This design was run with a modified .lib file in place of the original IHP SG13G2 PDK's. Gate delays, capacitances and power were changed (see the excerpt below), so these are not the results of the original IHP SG13G2. The PDK's .lef, .gds and wire RC files are unchanged.

===== config.mk =====
export PLATFORM = ihp-sg13g2
export DESIGN_NAME = cim_add_array
export DESIGN_NICKNAME = d
export VERILOG_FILES = /design/src/rtl/cim_pkg.sv /design/src/rtl/cim_col_fa.sv /design/src/rtl/cim_add_array.sv
export SDC_FILE = /design/constraint.sdc
export NUM_CORES = 1
export LEC_CHECK = 0
export ABC_CLOCK_PERIOD_IN_PS = 3360
export BUFFER_PORTS_ARGS = -buffer_cell sg13g2_buf_2
export CORE_AREA = 20 20 154 157
export DETAILED_ROUTE_END_ITERATION = 10
export DIE_AREA = 0 0 174 177
export GPL_ROUTABILITY_DRIVEN = 1
export LIB_FILES = /design/modified/sg13g2_stdcell_typ_1p20V_25C.lib
export PLACE_DENSITY = 0.94
export SYNTH_ARGS = -nofsm -noshare
export SYNTH_HDL_FRONTEND = slang
export SYNTH_SLANG_ARGS = --single-unit

===== constraint.sdc =====
create_clock -name clk -period 3.36 [get_ports clk]
set_clock_uncertainty 0.05 [all_clocks]
set_input_delay 1.008 -clock clk [delete_from_list [all_inputs] [get_ports clk]]
set_output_delay 1.008 -clock clk [all_outputs]
set_load 0.05 [all_outputs]

===== src/rtl/cim_pkg.sv =====
// Shared definitions for the compute-in-memory add path: array geometry
// defaults, the busy FSM state type, and the wordline one-hot check.
package cim_pkg;

    localparam int ROWS_DEF = 8;
    localparam int COLS_DEF = 8;
    localparam int WL_MAX   = 64;

    typedef enum logic {
        IDLE,
        RUN
    } state_e;

    // Legal wordline: no bit set, or exactly one bit set.
    function automatic logic is_onehot_or_zero(input logic [WL_MAX-1:0] v);
        logic [WL_MAX-1:0] one;
        one = {{(WL_MAX-1){1'b0}}, 1'b1};
        return (v & (v - one)) == '0;
    endfunction

endpackage


===== src/rtl/cim_col_fa.sv =====
// One column of the add array: full adder over the two read bits and
// the column carry latch, which clears or updates on the clock edge.
module cim_col_fa (
    input  logic clk,
    input  logic rst_n,
    input  logic a,
    input  logic b,
    input  logic clr,
    input  logic cen,
    output logic sum,
    output logic carry
);

    logic carry_q;
    logic carry_d;
    logic cnext;

    always_comb begin
        sum   = a ^ b ^ carry_q;
        cnext = (a & b) | (a & carry_q) | (b & carry_q);
        carry_d = carry_q;
        if (clr) begin
            carry_d = 1'b0;
        end else if (cen) begin
            carry_d = cnext;
        end
    end

    always_ff @(posedge clk) begin
        if (!rst_n) begin
            carry_q <= 1'b0;
        end else begin
            carry_q <= carry_d;
        end
    end

    assign carry = carry_q;

endmodule


===== src/rtl/cim_add_array.sv =====
// Bit-serial add array: transposed bit-plane storage, wordline decode,
// per-column full adders, busy FSM and a host load/read port.
module cim_add_array
    import cim_pkg::*;
#(
    parameter int ROWS = ROWS_DEF,
    parameter int COLS = COLS_DEF,
    localparam int AW  = (ROWS > 1) ? $clog2(ROWS) : 1
) (
    input  logic            clk,
    input  logic            rst_n,
    input  logic [ROWS-1:0] RWLv1,
    input  logic [ROWS-1:0] RWLv2,
    input  logic [ROWS-1:0] WWLp,
    input  logic            C_EN,
    input  logic            CLR,
    input  logic            DONE,
    input  logic            host_we,
    input  logic [AW-1:0]   host_row,
    input  logic [COLS-1:0] host_wdata,
    output logic [COLS-1:0] host_rdata,
    output logic [COLS-1:0] carry,
    output logic            busy,
    output logic            result_valid,
    output logic            wl_err,
    output logic            host_err
);

    logic [COLS-1:0] array_q [ROWS];
    logic [COLS-1:0] array_d [ROWS];
    logic [COLS-1:0] host_rdata_q;
    logic [COLS-1:0] host_rdata_d;
    logic [COLS-1:0] op_a;
    logic [COLS-1:0] op_b;
    logic [COLS-1:0] sum;
    state_e          state_q;
    state_e          state_d;
    logic            result_valid_q;
    logic            result_valid_d;
    logic            wl_err_q;
    logic            wl_err_d;
    logic            host_err_q;
    logic            host_err_d;
    logic            wl_bad;
    logic            wl_ok;
    logic            seq_wr;
    logic            host_ok;
    logic            wl_active;
    logic            clr_eff;
    logic            cen_eff;

    always_comb begin
        op_a = '0;
        op_b = '0;
        for (int r = 0; r < ROWS; r++) begin
            if (RWLv1[r]) op_a = op_a | array_q[r];
            if (RWLv2[r]) op_b = op_b | array_q[r];
        end
    end

    always_comb begin
        wl_bad = !is_onehot_or_zero(WL_MAX'(RWLv1))
              || !is_onehot_or_zero(WL_MAX'(RWLv2))
              || !is_onehot_or_zero(WL_MAX'(WWLp));
        wl_ok     = !wl_bad;
        wl_active = (RWLv1 != '0) || (RWLv2 != '0) || (WWLp != '0);
        seq_wr    = wl_ok && (WWLp != '0);
        host_ok   = host_we && (state_q == IDLE) && (WWLp == '0);
        clr_eff   = CLR && wl_ok;
        cen_eff   = C_EN && wl_ok;
    end

    for (genvar c = 0; c < COLS; c++) begin : g_col
        cim_col_fa u_fa (
            .clk   (clk),
            .rst_n (rst_n),
            .a     (op_a[c]),
            .b     (op_b[c]),
            .clr   (clr_eff),
            .cen   (cen_eff),
            .sum   (sum[c]),
            .carry (carry[c])
        );
    end

    // Sequencer write is applied last so it wins any overlap with the host.
    always_comb begin
        for (int r = 0; r < ROWS; r++) begin
            array_d[r] = array_q[r];
        end
        if (host_ok) begin
            array_d[host_row] = host_wdata;
        end
        if (seq_wr) begin
            for (int r = 0; r < ROWS; r++) begin
                if (WWLp[r]) array_d[r] = sum;
            end
        end
    end

    always_comb begin
        state_d        = state_q;
        result_valid_d = DONE;
        wl_err_d       = wl_err_q | wl_bad;
        host_err_d     = host_we && !host_ok;
        host_rdata_d   = array_q[host_row];
        unique case (state_q)
            IDLE: begin
                if (!DONE && (wl_active || C_EN)) state_d = RUN;
            end
            RUN: begin
                if (DONE) state_d = IDLE;
            end
            default: state_d = IDLE;
        endcase
    end

    always_ff @(posedge clk) begin
        if (!rst_n) begin
            for (int r = 0; r < ROWS; r++) begin
                array_q[r] <= '0;
            end
            state_q        <= IDLE;
            result_valid_q <= 1'b0;
            wl_err_q       <= 1'b0;
            host_err_q     <= 1'b0;
            host_rdata_q   <= '0;
        end else begin
            for (int r = 0; r < ROWS; r++) begin
                array_q[r] <= array_d[r];
            end
            state_q        <= state_d;
            result_valid_q <= result_valid_d;
            wl_err_q       <= wl_err_d;
            host_err_q     <= host_err_d;
            host_rdata_q   <= host_rdata_d;
        end
    end

    assign host_rdata   = host_rdata_q;
    assign busy         = (state_q == RUN);
    assign result_valid = result_valid_q;
    assign wl_err       = wl_err_q;
    assign host_err     = host_err_q;

endmodule


===== ihp-sg13g2_excerpts/config.mk =====
# Some lines of ihp-sg13g2/config.mk
# A value set with ?= is a default, which the design's own settings replace.
export DONT_USE_CELLS += \
sg13g2_lgcp_1 \
sg13g2_sighold \
sg13g2_slgcp_1 \
sg13g2_dfrbp_2
export IO_PLACER_V ?= Metal2
export IO_PLACER_H ?= Metal3
export CORE_MARGIN ?= 17.5
export PLACE_DENSITY ?= 0.65
export MIN_ROUTING_LAYER    ?= Metal2
export MAX_ROUTING_LAYER    ?= Metal5

===== ihp-sg13g2_excerpts/tech.lef =====
# Some lines of ihp-sg13g2/lef/sg13g2_tech.lef
LAYER Metal2
  TYPE ROUTING ;
  DIRECTION VERTICAL ;
  PITCH 0.48 ;
  WIDTH 0.20 ;
END Metal2
LAYER Metal3
  TYPE ROUTING ;
  DIRECTION HORIZONTAL ;
  PITCH 0.42 ;
  WIDTH 0.20 ;
END Metal3
LAYER Metal4
  TYPE ROUTING ;
  DIRECTION VERTICAL ;
  PITCH 0.48 ;
  WIDTH 0.20 ;
END Metal4
LAYER Metal5
  TYPE ROUTING ;
  DIRECTION HORIZONTAL ;
  PITCH 0.42 ;
  WIDTH 0.20 ;
END Metal5
# Some lines of ihp-sg13g2/lef/sg13g2_stdcell.lef
SITE CoreSite
  CLASS CORE ;
  SIZE 0.48 BY 3.78 ;
END CoreSite

===== ihp-sg13g2_excerpts/setRC.tcl =====
# Some lines of ihp-sg13g2/setRC.tcl
# kohm/um and pF/um, for estimates until the routed wires are extracted.
set_layer_rc -layer Metal2 -resistance 2.53519E-03 -capacitance 1.69121E-04
set_layer_rc -layer Metal3 -resistance 1.54329E-03 -capacitance 1.82832E-04
set_layer_rc -layer Metal4 -resistance 6.31424E-04 -capacitance 1.66454E-04
set_layer_rc -layer Metal5 -resistance 6.84051E-04 -capacitance 8.57431E-05
set_wire_rc -signal -resistance 2.07259E-03 -capacitance 1.73072E-04
set_wire_rc -clock -resistance 2.48603E-03 -capacitance 1.44812E-04

===== ihp-sg13g2_excerpts/modified/cells.lib =====
/* modified .lib (not the original values) */
/* An excerpt, not the whole library; the values are the modified ones that the flow read. Cells:
   for some kinds of gate, the type with the most total area after synthesis of the first run. It
   also covers part of the worst setup path after layout of the first run. Delay tables are given
   for some arcs of that path, cut to the rows and columns near its slews and loads. Further tables
   are examples, with their first few index points only. Other cells, attributes and tables are
   omitted. */
/* /design/modified/sg13g2_stdcell_typ_1p20V_25C.lib (modified) */
library (sg13g2_stdcell_typ_1p20V_25C) {
  delay_model : table_lookup;
  capacitive_load_unit (1,pf);
  leakage_power_unit : "1pW";
  time_unit : "1ns";
  voltage_unit : "1V";
  input_threshold_pct_fall : 50;
  input_threshold_pct_rise : 50;
  nom_voltage : 1.2;
  output_threshold_pct_fall : 50;
  output_threshold_pct_rise : 50;
  slew_lower_threshold_pct_fall : 20;
  slew_lower_threshold_pct_rise : 20;
  slew_upper_threshold_pct_fall : 80;
  slew_upper_threshold_pct_rise : 80;
  power_lut_template (POWER_7x7ds1) {
    variable_1 : input_transition_time;
    variable_2 : total_output_net_capacitance;
  }
  lu_table_template (TIMING_DELAY_7x7ds1) {
    variable_1 : input_net_transition;
    variable_2 : total_output_net_capacitance;
  }
  power_lut_template (passive_POWER_7x1ds1) {
    variable_1 : input_transition_time;
  }
  cell (sg13g2_a21oi_1) {
    area : 9.072;
    pin (Y) {
      direction : "output";
      function : "!((A1*A2)+B1)";
      max_capacitance : 0.3;
      timing () {
        related_pin : "A2";
        timing_sense : negative_unate;
        timing_type : combinational;
        cell_fall (TIMING_DELAY_7x7ds1) {
          index_1 ("0.0966, 0.174");
          index_2 ("0.001, 0.0234");
          values ( \
            "0.080503, 0.194897", \
            "0.101516, 0.230795" \
          );
        }
      }
    }
    pin (A1) {
      direction : "input";
      capacitance : 0.00337559;
    }
    pin (A2) {
      direction : "input";
      capacitance : 0.00341543;
    }
    pin (B1) {
      direction : "input";
      capacitance : 0.00322368;
    }
  }
  cell (sg13g2_a22oi_1) {
    area : 10.8486;
    cell_leakage_power : 88.8736;
    pin (Y) {
      direction : "output";
      function : "!((A1*A2)+(B1*B2))";
      max_capacitance : 0.3;
    }
    pin (A1) {
      direction : "input";
      capacitance : 0.00347604;
    }
    pin (A2) {
      direction : "input";
      capacitance : 0.00346717;
    }
    pin (B1) {
      direction : "input";
      capacitance : 0.00340241;
    }
    pin (B2) {
      direction : "input";
      capacitance : 0.00337724;
    }
  }
  cell (sg13g2_and3_1) {
    area : 12.7008;
    cell_leakage_power : 105.597;
    pin (X) {
      direction : "output";
      function : "(A*B*C)";
      max_capacitance : 0.3;
      timing () {
        related_pin : "A";
        timing_sense : positive_unate;
        timing_type : combinational;
        cell_rise (TIMING_DELAY_7x7ds1) {
          index_1 ("0.0186, 0.0966");
          index_2 ("0.001, 0.0234, 0.039");
          values ( \
            "0.0988904, 0.182059, 0.230418", \
            "0.13387, 0.2176, 0.266276" \
          );
        }
      }
    }
    pin (A) {
      direction : "input";
      capacitance : 0.00286536;
    }
    pin (B) {
      direction : "input";
      capacitance : 0.00284128;
    }
    pin (C) {
      direction : "input";
      capacitance : 0.0028504;
    }
  }
  cell (sg13g2_buf_1) {
    area : 7.2576;
    cell_leakage_power : 87.1504;
    pin (X) {
      direction : "output";
      function : "A";
      max_capacitance : 0.3;
      timing () {
        related_pin : "A";
        timing_sense : positive_unate;
        timing_type : combinational;
        cell_rise (TIMING_DELAY_7x7ds1) {
          index_1 ("0.0966, 0.174");
          index_2 ("0.001, 0.0234, 0.039");
          values ( \
            "0.117824, 0.211904, 0.273882", \
            "0.147379, 0.242506, 0.304367" \
          );
        }
        cell_fall (TIMING_DELAY_7x7ds1) {
          index_1 ("0.0186, 0.0966, 0.174");
          index_2 ("0.001, 0.0234, 0.039");
          values ( \
            "0.0748316, 0.153205, 0.202739", \
            "0.121383, 0.201833, 0.251461", \
            "0.149698, 0.232119, 0.281901" \
          );
        }
      }
    }
    pin (A) {
      direction : "input";
      capacitance : 0.00194652;
    }
  }
  cell (sg13g2_buf_2) {
    area : 9.072;
    pin (X) {
      direction : "output";
      function : "A";
      max_capacitance : 0.6;
      timing () {
        related_pin : "A";
        timing_sense : positive_unate;
        timing_type : combinational;
        cell_rise (TIMING_DELAY_7x7ds1) {
          index_1 ("0.3294, 0.6408, 1.263");
          index_2 ("0.001, 0.0468, 0.078");
          values ( \
            "0.216965, 0.326198, 0.387359", \
            "0.285331, 0.408604, 0.469123", \
            "0.377848, 0.523216, 0.584916" \
          );
        }
      }
    }
    pin (A) {
      direction : "input";
      capacitance : 0.00225256;
    }
  }
  cell (sg13g2_dfrbpq_1) {
    area : 48.9888;
    cell_leakage_power : 316.52;
    pin (Q) {
      direction : "output";
      function : "IQ";
      max_capacitance : 0.3;
      timing () {
        related_pin : "CLK";
        timing_sense : non_unate;
        timing_type : rising_edge;
        cell_rise (TIMING_DELAY_7x7ds1) {
          index_1 ("0.0186, 0.0966, 0.174");
          index_2 ("0.001, 0.0234");
          values ( \
            "0.215711, 0.305747", \
            "0.267559, 0.358389", \
            "0.302982, 0.393645" \
          );
        }
      }
    }
    pin (CLK) {
      direction : "input";
      capacitance : 0.00279738;
      internal_power () {
        rise_power (passive_POWER_7x1ds1) {
          index_1 ("0.0186, 0.0966");
          values ( \
            "0.0058548, 0.00565007" \
          );
        }
      }
    }
    pin (D) {
      direction : "input";
      capacitance : 0.00143382;
    }
    pin (RESET_B) {
      direction : "input";
      capacitance : 0.00513753;
    }
    ff (IQ,IQN) {
      clear : "RESET_B'";
      clocked_on : "CLK";
      next_state : "D";
    }
  }
  cell (sg13g2_inv_1) {
    area : 5.4432;
    cell_leakage_power : 64.2633;
    pin (Y) {
      direction : "output";
      function : "!(A)";
      max_capacitance : 0.3;
      timing () {
        related_pin : "A";
        timing_sense : negative_unate;
        timing_type : combinational;
        cell_rise (TIMING_DELAY_7x7ds1) {
          index_1 ("0.0186, 0.0966, 0.174");
          index_2 ("0.001, 0.0234, 0.039");
          values ( \
            "0.0226212, 0.0933866, 0.140951", \
            "0.0438167, 0.140117, 0.189576", \
            "0.0544052, 0.177133, 0.232361" \
          );
        }
      }
    }
    pin (A) {
      direction : "input";
      capacitance : 0.00344094;
    }
  }
  cell (sg13g2_mux2_1) {
    area : 18.144;
    cell_leakage_power : 152.73;
    pin (X) {
      direction : "output";
      function : "(!S*A0)+(S*A1)";
      max_capacitance : 0.3;
      timing () {
        related_pin : "A0";
        timing_sense : positive_unate;
        timing_type : combinational;
        cell_rise (TIMING_DELAY_7x7ds1) {
          index_1 ("0.0186, 0.0966");
          index_2 ("0.001, 0.0234");
          values ( \
            "0.0676534, 0.128128", \
            "0.0980647, 0.158824" \
          );
        }
      }
      internal_power () {
        related_pin : "S";
        rise_power (POWER_7x7ds1) {
          index_1 ("0.0186, 0.0966");
          index_2 ("0.001, 0.0234, 0.039");
          values ( \
            "0.00726142, 0.0075659, 0.0075879", \
            "0.00718834, 0.00747738, 0.0075241" \
          );
        }
      }
    }
    pin (A0) {
      direction : "input";
      capacitance : 0.00264152;
    }
    pin (A1) {
      direction : "input";
      capacitance : 0.00274038;
    }
    pin (S) {
      direction : "input";
      capacitance : 0.00479779;
    }
  }
  cell (sg13g2_nand4_1) {
    area : 10.8864;
    cell_leakage_power : 98.8975;
    pin (Y) {
      direction : "output";
      function : "!(A*B*C*D)";
      max_capacitance : 0.3;
      timing () {
        related_pin : "A";
        timing_sense : negative_unate;
        timing_type : combinational;
        cell_rise (TIMING_DELAY_7x7ds1) {
          index_1 ("0.0186, 0.0966");
          index_2 ("0.001, 0.0234, 0.039");
          values ( \
            "0.0346131, 0.115256, 0.170166", \
            "0.0667071, 0.170177, 0.226746" \
          );
        }
      }
    }
    pin (A) {
      direction : "input";
      capacitance : 0.00244038;
    }
    pin (B) {
      direction : "input";
      capacitance : 0.00255879;
    }
    pin (C) {
      direction : "input";
      capacitance : 0.00257471;
    }
    pin (D) {
      direction : "input";
      capacitance : 0.00254944;
    }
  }
  cell (sg13g2_nor3_1) {
    area : 9.072;
    cell_leakage_power : 78.9198;
    pin (Y) {
      direction : "output";
      function : "!(A+B+C)";
      max_capacitance : 0.3;
      internal_power () {
        related_pin : "C";
        rise_power (POWER_7x7ds1) {
          index_1 ("0.0186, 0.0966");
          index_2 ("0.001, 0.0234");
          values ( \
            "0.00227009, 0.0025198", \
            "0.00216693, 0.00235585" \
          );
        }
      }
    }
    pin (A) {
      direction : "input";
      capacitance : 0.00252922;
    }
    pin (B) {
      direction : "input";
      capacitance : 0.0025387;
    }
    pin (C) {
      direction : "input";
      capacitance : 0.00243496;
    }
  }
  cell (sg13g2_nor4_2) {
    area : 21.7728;
    pin (Y) {
      direction : "output";
      function : "!(A+B+C+D)";
      max_capacitance : 0.6;
      timing () {
        related_pin : "C";
        timing_sense : negative_unate;
        timing_type : combinational;
        cell_rise (TIMING_DELAY_7x7ds1) {
          index_1 ("0.0966, 0.174");
          index_2 ("0.001, 0.0468");
          values ( \
            "0.102497, 0.34944", \
            "0.116661, 0.371056" \
          );
        }
      }
    }
    pin (A) {
      direction : "input";
      capacitance : 0.00483746;
    }
    pin (B) {
      direction : "input";
      capacitance : 0.00480241;
    }
    pin (C) {
      direction : "input";
      capacitance : 0.00476453;
    }
    pin (D) {
      direction : "input";
      capacitance : 0.00464853;
    }
  }
  cell (sg13g2_o21ai_1) {
    area : 9.072;
    cell_leakage_power : 72.1848;
    pin (Y) {
      direction : "output";
      function : "!((A1+A2)*B1)";
      max_capacitance : 0.3;
      timing () {
        related_pin : "A1";
        timing_sense : negative_unate;
        timing_type : combinational;
        cell_rise (TIMING_DELAY_7x7ds1) {
          index_1 ("0.0186, 0.0966");
          index_2 ("0.001, 0.0234");
          values ( \
            "0.0909044, 0.304133", \
            "0.129674, 0.348204" \
          );
        }
      }
    }
    pin (A1) {
      direction : "input";
      capacitance : 0.00293325;
    }
    pin (A2) {
      direction : "input";
      capacitance : 0.00290632;
    }
    pin (B1) {
      direction : "input";
      capacitance : 0.00279238;
    }
  }
  cell (sg13g2_or3_1) {
    area : 12.7008;
    pin (X) {
      direction : "output";
      function : "(A+B+C)";
      max_capacitance : 0.3;
      timing () {
        related_pin : "A";
        timing_sense : positive_unate;
        timing_type : combinational;
        cell_fall (TIMING_DELAY_7x7ds1) {
          index_1 ("0.0966, 0.174");
          index_2 ("0.001, 0.0234");
          values ( \
            "0.195167, 0.286788", \
            "0.218169, 0.311233" \
          );
        }
      }
    }
    pin (A) {
      direction : "input";
      capacitance : 0.00277583;
    }
    pin (B) {
      direction : "input";
      capacitance : 0.00270456;
    }
    pin (C) {
      direction : "input";
      capacitance : 0.0025713;
    }
  }
  cell (sg13g2_or4_1) {
    area : 14.5152;
    cell_leakage_power : 109.216;
    pin (X) {
      direction : "output";
      function : "(A+B+C+D)";
      max_capacitance : 0.3;
    }
    pin (A) {
      direction : "input";
      capacitance : 0.002769;
    }
    pin (B) {
      direction : "input";
      capacitance : 0.00267195;
    }
    pin (C) {
      direction : "input";
      capacitance : 0.0026369;
    }
    pin (D) {
      direction : "input";
      capacitance : 0.00254905;
    }
  }
  cell (sg13g2_tiehi) {
    area : 7.2576;
    cell_leakage_power : 43.5496;
    pin (L_HI) {
      direction : "output";
      function : "1";
    }
  }
  cell (sg13g2_xnor2_1) {
    area : 14.5152;
    cell_leakage_power : 153.866;
    pin (Y) {
      direction : "output";
      function : "!(A^B)";
      max_capacitance : 0.3;
      timing () {
        related_pin : "A";
        timing_sense : non_unate;
        timing_type : combinational;
        cell_rise (TIMING_DELAY_7x7ds1) {
          index_1 ("0.0186, 0.0966");
          index_2 ("0.001, 0.0234, 0.039");
          values ( \
            "0.0435169, 0.149132, 0.221078", \
            "0.0655502, 0.174866, 0.247103" \
          );
        }
      }
    }
    pin (A) {
      direction : "input";
      capacitance : 0.0062964;
    }
    pin (B) {
      direction : "input";
      capacitance : 0.00569891;
    }
  }
}

# results with the modified .lib
---- Word level (Yosys, flattened, before mapping) ----
Memories as Yosys holds them, arrays and structs flattened. A register that Yosys moved wholly into a read port is not among the register bits.
Index checks and enable logic that the tools add are counted.
operators by class
  add/sub/neg operators ................... 3
  shift operators ......................... 0
  bitwise gates (word level) .............. 85
  divide/modulo/power cells ............... 0
  reductions and logical operators ........ 28
  magnitude comparators ................... 2
  muxes and demuxes ....................... 42
  equal/unequal tests ..................... 0
  multipliers ............................. 0
operators by type and width
  operator               count
  $mux W8                33
  $and A8 B64 Y64        3
  $logic_not A64 Y1      3
  $mux W64               2
  $or A8 B8 Y8           14
  $bwmux W64             1
  $sub A8 B1 Y9 const B  3
  $or A1 B1 Y1           25
  $and A1 B1 Y1          24
  $demux W8 S3           1
  $reduce_bool A8 Y1     3
  $xor A1 B1 Y1          16
  $logic_and A1 B1 Y1    8
  $logic_not A8 Y1       1
  $logic_not A1 Y1       7
  $logic_or A1 B1 Y1     5
  $ge A4 B4 Y1 const B   1
  $lt A4 B1 Y1 const B   1
  $mux W1                4
  $not A3 Y4             1
  $not A1 Y1             2
  $pmux W1 S2            1
  $reduce_or A2 Y1       1
word-level totals
  logic and storage cells ................. 173
  RAM bits ................................ 64
  ROM bits ................................ 0
  bits in registers ....................... 12
  bits in latches ......................... 0
  memories ................................ 1
  output and inout port bits .............. 20
memories
  name     depth  width  read ports  clocked after memory_dff  write ports  line                 source
  array_q  8      8      9           1                         8            cim_add_array.sv:29  logic [COLS-1:0] array_q [ROWS];

---- Logic depth before layout (Yosys ltp) ----
Gate-level depths: netlist of the first run.
  depth in word-level cells ............... 20
  mapped depth ............................ 11
  depth with buffers taken out ............ 6

---- By module ----
From an unflattened synthesis of the first run, not the netlist that was laid out.
unflattened totals
  cells, all modules ...................... 715
  area, all modules ....................... 11317.0 um^2
modules (own cells, without submodules)
  module         instances  area an instance (um^2)  sequential area each (um^2)  cells each
  cim_add_array  1          10199.6                  3723.1                       643
  cim_col_fa     8          139.7                    49.0                         9

---- Least setup slack after synthesis of the first run ----
Ideal clock, no wire load.
  path type ............................... input-to-reg
  start ................................... input WWLp[3]
  end ..................................... register g_col[1].u_fa.carry_q
  required time ........................... 3134 ps
  library setup time ...................... 176 ps
  arrival ................................. 2282 ps
  slack ................................... 852 ps
  stages .................................. 10
  cell sequence ........................... buf_4 > buf_8 > nor4_1 > a21oi_1 > or3_1 > nor4_2 > buf_8 > a21o_1 > buf_4 > a21oi_1
on the way
  cells in the longest elaborated chain, start to end .. 8
  elaborated cells between the ends (all ways) .. 9
  those cells by class .................... 1 x add/sub; 1 x bitwise; 7 x reduce/logical
RTL lines
  what                        line                 source
  start, declared             cim_add_array.sv:14  input logic [ROWS-1:0] WWLp,
  $sub A8 B1 Y9               cim_pkg.sv:18        return (v & (v - one)) == '0;
  $and A8 B64 Y64 (*)         cim_pkg.sv:18
  $logic_not A64 Y1 (*)       cim_pkg.sv:18
  $logic_not A1 Y1 (*)        cim_add_array.sv:64  || !is_onehot_or_zero(WL_MAX'(WWLp));
  $logic_or A1 B1 Y1 (*)      cim_add_array.sv:64
  $logic_not A1 Y1 (*)        cim_add_array.sv:65  wl_ok = !wl_bad;
  $logic_and A1 B1 Y1         cim_add_array.sv:69  clr_eff = CLR && wl_ok;
  $reduce_or A2 Y1 (no line)  -
  end signal, assigned        cim_col_fa.sv:33     carry_q <= carry_d;
  end, declared               cim_col_fa.sv:14     logic carry_q;
Every way passes the cells marked *; elsewhere a longest branch is shown, timed or not.
A chain may end at the register's enable or synchronous reset.

---- Use of the excerpt's cells after synthesis of the first run ----
cells by type
  library cell                   count  area (um^2)
  dfrbpq_1                       84     4115.1
  nor3_1                         143    1297.3
  mux2_1                         45     816.5
  a22oi_1                        74     802.8
  a21oi_1                        64     580.6
  buf_1                          50     362.9
  nand4_1                        28     304.8
  xnor2_1                        16     232.2
  buf_2                          25     226.8
  o21ai_1                        19     172.4
  nor4_2                         3      65.3
  inv_1                          11     59.9
  or4_1                          4      58.1
  and3_1                         4      50.8
  or3_1                          3      38.1
  tiehi                          1      7.3
  types not in the excerpt (16)  169    2137.4
  all cells                      743    11328.1

---- Cell delays on the worst setup path of the routed design of the first run ----
Loads are pin plus wire capacitance. Wire resistance can move a delay away from a plain table lookup.
start of the path
  path type ............................... input-to-reg
  arrival at the input port ............... 1.0080 ns
arcs
  library cell  pins   edges       input wire delay (ns)  input transition (ns)  fanout  output load (pF)  cell delay (ns)
  buf_2         A->X   fall->fall  0.0001                 0.0002                 8       0.0324            0.1338
  buf_1         A->X   fall->fall  0.0004                 0.0868                 3       0.0136            0.1607
  nor4_1        B->Y   fall->rise  0.0001                 0.0736                 1       0.0066            0.1735
  a21oi_1       A2->Y  rise->fall  0.0001                 0.1523                 2       0.0104            0.1479
  or3_1         A->X   fall->fall  0.0001                 0.1045                 2       0.0173            0.2639
  nor4_2        C->Y   fall->rise  0.0002                 0.0968                 6       0.0389            0.3064
  buf_2         A->X   rise->rise  0.0011                 0.3321                 8       0.0383            0.3061
  buf_1         A->X   rise->rise  0.0008                 0.1321                 7       0.0362            0.2763
  a221oi_1      A2->Y  rise->fall  0.0005                 0.2175                 1       0.0039            0.1528
  nor3_1        B->Y   fall->rise  0.0000                 0.1501                 1       0.0029            0.1115
at the end point
  arrival ................................. 3.0444 ns
  required time ........................... 3.6212 ns
  slack ................................... 0.5768 ns

# results with the modified .lib
==> impl_metrics.csv, run 1 <==
group,metric,value,unit
run_status,outcome,"finished with violations",
run_status,violations,"max-fanout violations",
clock_network,clk_path_buf_depth,2,
routing,dr_wl_metal4,7.15,mm
die,io_pins,61,
synth,synthesis.instances,743,
global_route,grt_start_max_net_pins,17,
cells_and_area,final_cell_mix,"nor3_1 (143), buf_1 (100), dfrbpq_1 (84), tiehi (84), a22oi_1 (74)",
place,place_congestion,0.628,
cells_and_area,layout-drive-gt1-share,11.0,%
sta,tightestPinTransition,0.488,ns
global_route,grt_usage,15.1,%
die,core_area,17700,µm²
worst_setup_path,critical_path_class,"in2reg",
sta,layout_min_cycle_time,2.78,ns
routing,metal2_length,12.5,mm
synth,synth_area,11300,µm²
worst_setup_path,reg2reg_slack,1.43,ns
cells_and_area,final_area,12700,µm²
routing,drt_iter0_markers,1051,
clock_network,path_clk_slew,0.06,ns
clock_network,cts_tree,"done",
worst_setup_path,end_kind,"flop",
clock_network,cts.sinks,84,
sta,rsz0062_at_grt,"false",
synth,syn_avg_cell_area,15.3,µm²
routing,ant_nets,0,
hold_path,hold_path_depth,2,
power_and_ir_drop,ir_drop,0.00249,V
routing,firstDrtPassIters,5,
routing,via_count,7584,
global_route,grt_overflow,0,
routing,wl_metal3,13.6,mm
clock_network,insertion_delay,0.49,ns
cells_and_area,fin_nets,949,
die,taps,0,
clock_network,root_buffer,"buf_4",
global_route,grt_pass1_vias,6930,
global_route,antenna_found_initial,0,
worst_setup_path,required,3.62,ns
sta,finalSetupTns,0,ns
sta,report.final.slew_viol_count,0,
cells_and_area,final_cells,918,
cells_and_area,insertedDiodeCount,0,
worst_setup_path,startpoint_type,"input port",
routing,via_per_inst,8.26,
die,dieArea,30800,µm²
worst_setup_path,worstReg2RegStart,"busy",
die,start_util,64.2,%
sta,fmax,359,MHz
worst_setup_path,worstPathArrival,3.04,ns
cells_and_area,multiInputGateArea,6050,µm²
routing,drc,0,
sta,drv_fanout,1,
die,dieHeight,177,µm
clock_network,htreeDepth,4,
hold_path,holdPathEnd,"g_col[2].u_fa.carry",
synth,ys_seq_area_share,36.3,%
hold_path,hp-class,"reg2reg",
job,maxCapViolations,0,
sta,slew_headroom,80.5,%
sta,setup_viol,0,
cells_and_area,fillers,746,
clock_network,cts_setup_buffers,0,
place,port_buffers,60,
worst_setup_path,worstReg2RegEnd,"array_q[6][2]",
die,placementRows,35,
power_and_ir_drop,p_leak,290,nW
cells_and_area,final_common_cell,"nor3_1",
clock_network,cts.repair.resized,0,
synth,yosysUniqueCellTypes,32,
power_and_ir_drop,power_density,120,nW/µm²
synth,yosysWarnings,1,
sta,period_share,82.8,%
synth,synth_seq_cells,84,
die,fp.dieW,174,µm
routing,top_layer_used,"Metal5",
clock_network,cts_inserted_buffers,17,
place,placed_area,12100,µm²
cells_and_area,area_growth,12.2,%
sta,finalHoldViolCount,0,
worst_setup_path,r2r_cells,7,
cells_and_area,regArea,4120,µm²
global_route,grt_pass1_wl,51.8,mm
clock_network,holdBufCountCts,0,
routing,wirelength,34.6,mm
sta,hold_slack,0.442,ns
place,dp_hpwl,25.5,mm
routing,drt-wirelength-per-cell,37.7,µm
hold_path,hold_start,"g_col[2].u_fa.carry",
place,dp_cells,889,
worst_setup_path,cp_max_fo,8,
## flip-flops by register name, summed over array words and instances, names as in the netlist
signal and cells:
array_q 64, busy 1, g_col.u_fa.carry 8, host_err 1, host_rdata 8, result_valid 1
wl_err 1
## cell usage after synthesis
master / n / share of area, %
a21o_1: 3 / 0.34
buf_2: 25 / 2.0
and2_1: 3 / 0.24
a21oi_2: 1 / 0.13
nor2b_1: 29 / 2.3
nand3b_1: 2 / 0.22
nand3_1: 28 / 2.2
nor2_1: 18 / 1.2
a221oi_1: 29 / 3.7
dfrbpq_1: 84 / 36
a21oi_1: 64 / 5.1
a22oi_1: 74 / 7.1
buf_4: 14 / 1.8
nand2_1: 8 / 0.51
nor3_1: 143 / 11
inv_1: 11 / 0.53
nor4_1: 5 / 0.48
mux4_1: 6 / 2.0
and3_1: 4 / 0.45
nor4_2: 3 / 0.58
nor3_2: 3 / 0.43
or4_1: 4 / 0.51
buf_1: 50 / 3.2
or2_1: 3 / 0.24
or3_1: 3 / 0.34
nand2b_1: 4 / 0.32
nand4_1: 28 / 2.7
buf_8: 13 / 2.7
mux2_1: 45 / 7.2
o21ai_1: 19 / 1.5
xnor2_1: 16 / 2.1
tiehi: 1 / 0.064
## stage by stage
step	worst slack [ns]	utilization, %	power [mW]
after global routing	0.527	72.0	1.56
after global placement	0.386	68.8	0.857
after floorplan	0.852	-	0.816
after detailed placement	0.207	68.8	0.862
after CTS	0.680	72.0	1.51
final	0.577	72.0	1.53
## how the worst max path moves through the flow
stage                  start  depth (start not counted)             endpoint  slack (ns)
floorplan            WWLp[3]                         10  g_col[1].u_fa.carry        0.85
global placement    RWLv2[0]                          9        array_q[1][4]        0.39
detailed placement   WWLp[3]                         10        array_q[1][4]        0.21
CTS                  WWLp[3]                         10        array_q[4][1]        0.68
global route         WWLp[3]                         10        array_q[5][6]        0.53
finish               WWLp[3]                         10        array_q[4][1]        0.58
## cells by family (layout without fill, tap and decap cells)
| logic type | count (synthesis) | in the layout | synth area share (%) |
|---|---|---|---|
| DFF | 84 | 84 | 36.3 |
| and+or+nand+nor | 288 | 288 | 24.2 |
| AOI/OAI and AO/OA | 190 | 190 | 17.9 |
| other | 1 | 84 | 0.0641 |
| xor gates and xnor gates | 16 | 16 | 2.05 |
| buffers and inverters | 113 | 205 | 10.2 |
| muxes | 51 | 51 | 9.23 |
## per-layer routing
| layer | vias up | GRT usage, % |
|---|---|---|
| Metal5 | - | 0.421 |
| Metal1 | 3126 | - |
| Metal2 | 3296 | 35.1 |
| Metal3 | 958 | 21.4 |
| Metal4 | 204 | 5.84 |
## worst max-delay path: stages
cell and delay, ns:
buf_2 0.13, buf_1 0.16, nor4_1 0.17, a21oi_1 0.15
or3_1 0.26, nor4_2 0.31, buf_2 0.31, buf_1 0.28
a221oi_1 0.15, nor3_1 0.11
## power breakdown
group	internal (mW)	switching [mW]	total (mW)
sequential	0.713	0.000735	0.714
combinational	0.0323	0.117	0.149
clock	0.374	0.289	0.663
## layout make-up
type                    count  area share (%)
multi-input cells         545            47.6
flip-flops and latches     84            32.4
repair buffers            165            10.3
tie cells                  84            4.79
clock buffers              29            4.45
inverters                  11           0.471
Note: power is estimated with default switching activity, not from simulation.
==> run 2, diff against run 1 <==
Settings changed: ABC_CLOCK_PERIOD_IN_PS 3360 to 2500, CORE_AREA 20 20 154 157 to 20 20 165 168, DIE_AREA 0 0 174 177 to 0 0 185 188, PLACE_DENSITY 0.94 to 0.86.
Clock period 3.36 ns to 2.5 ns, I/O delays scaled along.
# results with the modified .lib
==> impl_metrics.csv, run 2 (synthesized netlist as in run 1, its figures left out) <==
group,metric,value,unit
die,fp.dieW,185,µm
cells_and_area,final_common_cell,"nor3_1",
hold_path,hp-class,"reg2reg",
power_and_ir_drop,p_leak,389,nW
cells_and_area,final_cell_mix,"nor3_1 (143), buf_1 (126), buf_2 (118)",
sta,tightestPinTransition,0.434,ns
routing,firstDrtPassIters,5,
worst_setup_path,end_kind,"flop",
die,dieHeight,188,µm
global_route,antenna_found_initial,0,
clock_network,holdBufCountCts,0,
routing,wirelength,33.2,mm
clock_network,root_buffer,"buf_8",
cells_and_area,layout-drive-gt1-share,15.4,%
die,dieArea,34800,µm²
sta,period_share,94.9,%
clock_network,cts.sinks,84,
global_route,grt_use_metal3,19.7,%
place,place_congestion,0.576,
sta,layout_min_cycle_time,2.37,ns
sta,fmax,422,MHz
routing,via_per_inst,7.27,
sta,slew_headroom,82.7,%
sta,setup_viol,0,
die,io_pins,61,
job,maxCapViolations,0,
worst_setup_path,required,2.70,ns
clock_network,cts_setup_buffers,0,
sta,rsz0062_at_grt,"false",
worst_setup_path,cp_max_fo,7,
global_route,grt_use_metal2,29.4,%
clock_network,path_clk_slew,0.04,ns
worst_setup_path,critical_path_class,"in2reg",
global_route,grt_start_max_net_pins,17,
global_route,grt_overflow,0,
clock_network,cts_tree,"done",
clock_network,clk_path_buf_depth,2,
power_and_ir_drop,finalPower,2.48,mW
cells_and_area,fin_nets,1028,
worst_setup_path,startpoint_type,"input port",
global_route,busiest_layer,"Metal2",
worst_setup_path,worstPathArrival,2.57,ns
routing,ant_nets,0,
run_status,violations,"max-fanout violations",
cells_and_area,largest_reg_flops,64,
place,port_buffers,60,
global_route,grt_pass1_vias,6870,
clock_network,insertion_delay,0.42,ns
sta,finalHoldViolCount,0,
sta,report.final.slew_viol_count,0,
place,dp_hpwl,25.5,mm
global_route,grt_pass1_wl,49.3,mm
routing,via_count,7246,
cells_and_area,area_growth,21.3,%
sta,drv_fanout,1,
routing,drt_iter0_markers,767,
global_route,metal4_usage,2.50,%
clock_network,htreeDepth,4,
die,placementRows,38,
cells_and_area,top_register,"array_q",
global_route,grt_usage,12.6,%
routing,drt-wirelength-per-cell,33.3,µm
routing,drc,0,
power_and_ir_drop,ir_drop,0.00306,V
cells_and_area,insertedDiodeCount,0,
sta,hold_slack,0.351,ns
cells_and_area,fillers,1026,
run_status,outcome,"finished with violations",
die,taps,0,
clock_network,cts.repair.resized,0,
power_and_ir_drop,power_density,180,nW/µm²
die,start_util,54.6,%
die,core_area,20800,µm²
clock_network,cts_inserted_buffers,17,
run 2: changes by cell type in the layout (fill, tap and decap cells not counted), sizes merged:
cell / before / now
buf: 194 / 273
run 2: path summary, 6_finish.rpt:
check             startpoint            end  slack [ns]  cells after the start
setup / recovery    RWLv2[1]  array_q[5][7]        0.13                     11
hold / removal        wl_err         wl_err        0.35                      2
setup reg to reg        busy  array_q[6][0]        0.68                      7
hold reg to reg       wl_err         wl_err        0.35                      2
run 2: cell type report:
cell class              count  area [µm²]  area share, %
flip-flops and latches     84        4120           29.9
repair buffers            244        1980           14.4
multi-input cells         545        6050           44.0
clock buffers              29         924           6.72
tie cells                  84         610           4.44
inverters                  11        59.9          0.436
run 2: metal layers:
metal / vias to the layer above / share of wire (%) / wire [µm]
Metal4: 80 / 14 / 4650
Metal2: 3205 / 41 / 13600
Metal3: 677 / 43 / 14400
Metal1: 3284 / - / -
Metal5: - / 1.7 / 564
run 2: critical path, cell delays in order:
cell and delay [ns]:
buf_2 0.09, buf_1 0.16, o21ai_1 0.15, nand3_1 0.16, buf_1 0.14, nor3_1 0.11
buf_1 0.28, nand3_1 0.33, buf_2 0.25, nor3_1 0.10, nor3_1 0.06
run 2: where the power goes:
| part | switching, mW | internal (mW) |
|---|---|---|
| Combinational | 0.152 | 0.0515 |
| Clock | 0.447 | 0.866 |
| Sequential | 0.00112 | 0.961 |
run 2: per-stage QoR:
step | area (µm²) | std cells | worst slack, ns | utilization (%) | setup TNS [ns]
after floorplan | 11900 | 826 | 0.250 | - | 0
after global placement | 12800 | 968 | -0.106 | 61.8 | -4.51
after detailed placement | 12800 | 968 | -0.192 | 61.8 | -6.98
after CTS | 13700 | 997 | 0.226 | 66.2 | 0
after global routing | 13700 | 997 | 0.0742 | 66.2 | 0
final | 13700 | 997 | 0.128 | 66.2 | 0
==> run 3, diff against run 2 <==
Settings changed: ABC_CLOCK_PERIOD_IN_PS 2500 to 2300, CORE_AREA 20 20 165 168 to 20 20 158 161, DIE_AREA 0 0 185 188 to 0 0 178 181, PLACE_DENSITY 0.86 to 0.89.
Clock period 2.5 ns to 2.3 ns, I/O delays scaled along.
# results with the modified .lib
==> impl_metrics.csv, run 3 (synthesized netlist as in run 1, its figures left out) <==
group,metric,value,unit
run_status,outcome,"finished with violations",
run_status,violations,"max-fanout violations",
clock_network,cts_tree,"done",
die,fp.dieW,178,µm
power_and_ir_drop,p_leak,307,nW
cells_and_area,largest_reg_flops,64,
job,maxCapViolations,0,
place,dp_cells,975,
global_route,grt_start_max_net_pins,17,
clock_network,cts_inserted_buffers,17,
power_and_ir_drop,clkPwrFrac,43.1,%
place,place_congestion,0.654,
worst_setup_path,required,2.56,ns
cells_and_area,fin_nets,1035,
global_route,antenna_found_initial,0,
die,start_util,60.4,%
sta,finalSetupTns,0,ns
die,dieArea,32200,µm²
routing,drt_iter0_markers,978,
cells_and_area,final_cells,1004,
hold_path,hold_path_depth,2,
sta,fmax,440,MHz
worst_setup_path,worstPathArrival,2.53,ns
die,placementRows,36,
die,core_area,18700,µm²
cells_and_area,area_growth,18.6,%
sta,layout_min_cycle_time,2.27,ns
global_route,grt_overflow,0,
worst_setup_path,cp_max_fo,8,
cells_and_area,final_cell_mix,"nor3_1 (143), buf_1 (133), buf_2 (118)",
routing,ant_nets,0,
sta,setup_viol,0,
routing,via_per_inst,7.54,
power_and_ir_drop,ir_drop,0.00605,V
sta,report.final.slew_viol_count,0,
die,taps,0,
sta,hold_slack,0.303,ns
sta,period_share,98.9,%
clock_network,cts.repair.resized,0,
power_and_ir_drop,power_density,166,nW/µm²
sta,finalHoldViolCount,0,
routing,firstDrtPassIters,5,
sta,tightestPinTransition,0.454,ns
cells_and_area,final_area,13400,µm²
clock_network,cts_setup_buffers,0,
cells_and_area,insertedDiodeCount,0,
worst_setup_path,startpoint_type,"input port",
clock_network,clk_path_buf_depth,2,
die,dieHeight,181,µm
routing,drc,0,
power_and_ir_drop,p_sw_share,26.4,%
worst_setup_path,critical_path_class,"in2reg",
power_and_ir_drop,p_comb_share,10.3,%
power_and_ir_drop,pwr-share-seq,46.7,%
clock_network,holdBufCountCts,0,
clock_network,path_clk_slew,0.06,ns
sta,drv_fanout,1,
sta,slew_headroom,81.9,%
power_and_ir_drop,p_sw,0.589,mW
place,placed_area,12900,µm²
place,dp_hpwl,27.1,mm
power_and_ir_drop,p_int,1.64,mW
hold_path,hp-class,"in2reg",
routing,via_count,7574,
routing,drt-wirelength-per-cell,34.2,µm
routing,wirelength,34.4,mm
cells_and_area,top_register,"array_q",
worst_setup_path,r2r_cells,7,
die,io_pins,61,
cells_and_area,final_common_cell,"nor3_1",
clock_network,htreeDepth,4,
place,port_buffers,60,
sta,rsz0062_at_grt,"false",
clock_network,insertion_delay,0.49,ns
global_route,grt_pass1_wl,51.1,mm
clock_network,cts.sinks,84,
clock_network,root_buffer,"buf_4",
cells_and_area,layout-drive-gt1-share,15.3,%
worst_setup_path,end_kind,"flop",
global_route,grt_pass1_vias,7106,
global_route,grt_usage,14.1,%
[run 3: layout make-up]
type                            count  area (µm²)
Clock buffer                       29         566
Fill cell                         846        5310
Inverter                           11        59.9
Multi-Input combinational cell    545        6050
Sequential cell                    84        4120
Tie cell                           84         610
Timing Repair Buffer              251        2040
[run 3: power by group through the flow]
stage | Sequential (mW) | Combinational (mW) | Clock, mW
global placement | 1.06 | 0.206 | 0
global route | 1.04 | 0.242 | 1.03
detailed placement | 1.06 | 0.214 | 0
floorplan | 1.07 | 0.123 | 0
finish | 1.04 | 0.229 | 0.963
CTS | 1.04 | 0.216 | 0.963
[run 3: metrics by stage]
step | utilization [%] | setup slack, ns | power (mW)
final | 71.7 | 0.0261 | 2.23
after global routing | 71.7 | 0.0987 | 2.31
after CTS | 71.7 | 0.156 | 2.22
after detailed placement | 68.7 | -0.345 | 1.27
after global placement | 68.7 | -0.287 | 1.27
after floorplan | - | 0.110 | 1.19
[run 3: path summary, 6_finish.rpt]
| kind | startpoint | end | slack [ns] |
|---|---|---|---|
| setup / recovery | RWLv2[3] | array_q[3][0] | 0.03 |
| hold / removal | DONE | busy | 0.30 |
| setup reg to reg | array_q[4][4] | array_q[3][4] | 0.49 |
| hold reg to reg | wl_err | wl_err | 0.36 |
[run 3: worst max-delay path: stages]
cell     delay, ns
buf_2         0.11
buf_1         0.29
a21oi_1       0.14
nor2_1        0.08
buf_1         0.12
a21oi_2       0.18
nand3_1       0.43
o21ai_1       0.33
nand3_1       0.17
[run 3: layer usage]
layer,up-vias,routed length (µm),GRT usage (%)
Metal2,3364,14000,33.8
Metal3,812,13900,20.2
Metal1,3308,-,-
Metal4,90,5900,4.26
Metal5,-,567,0.166
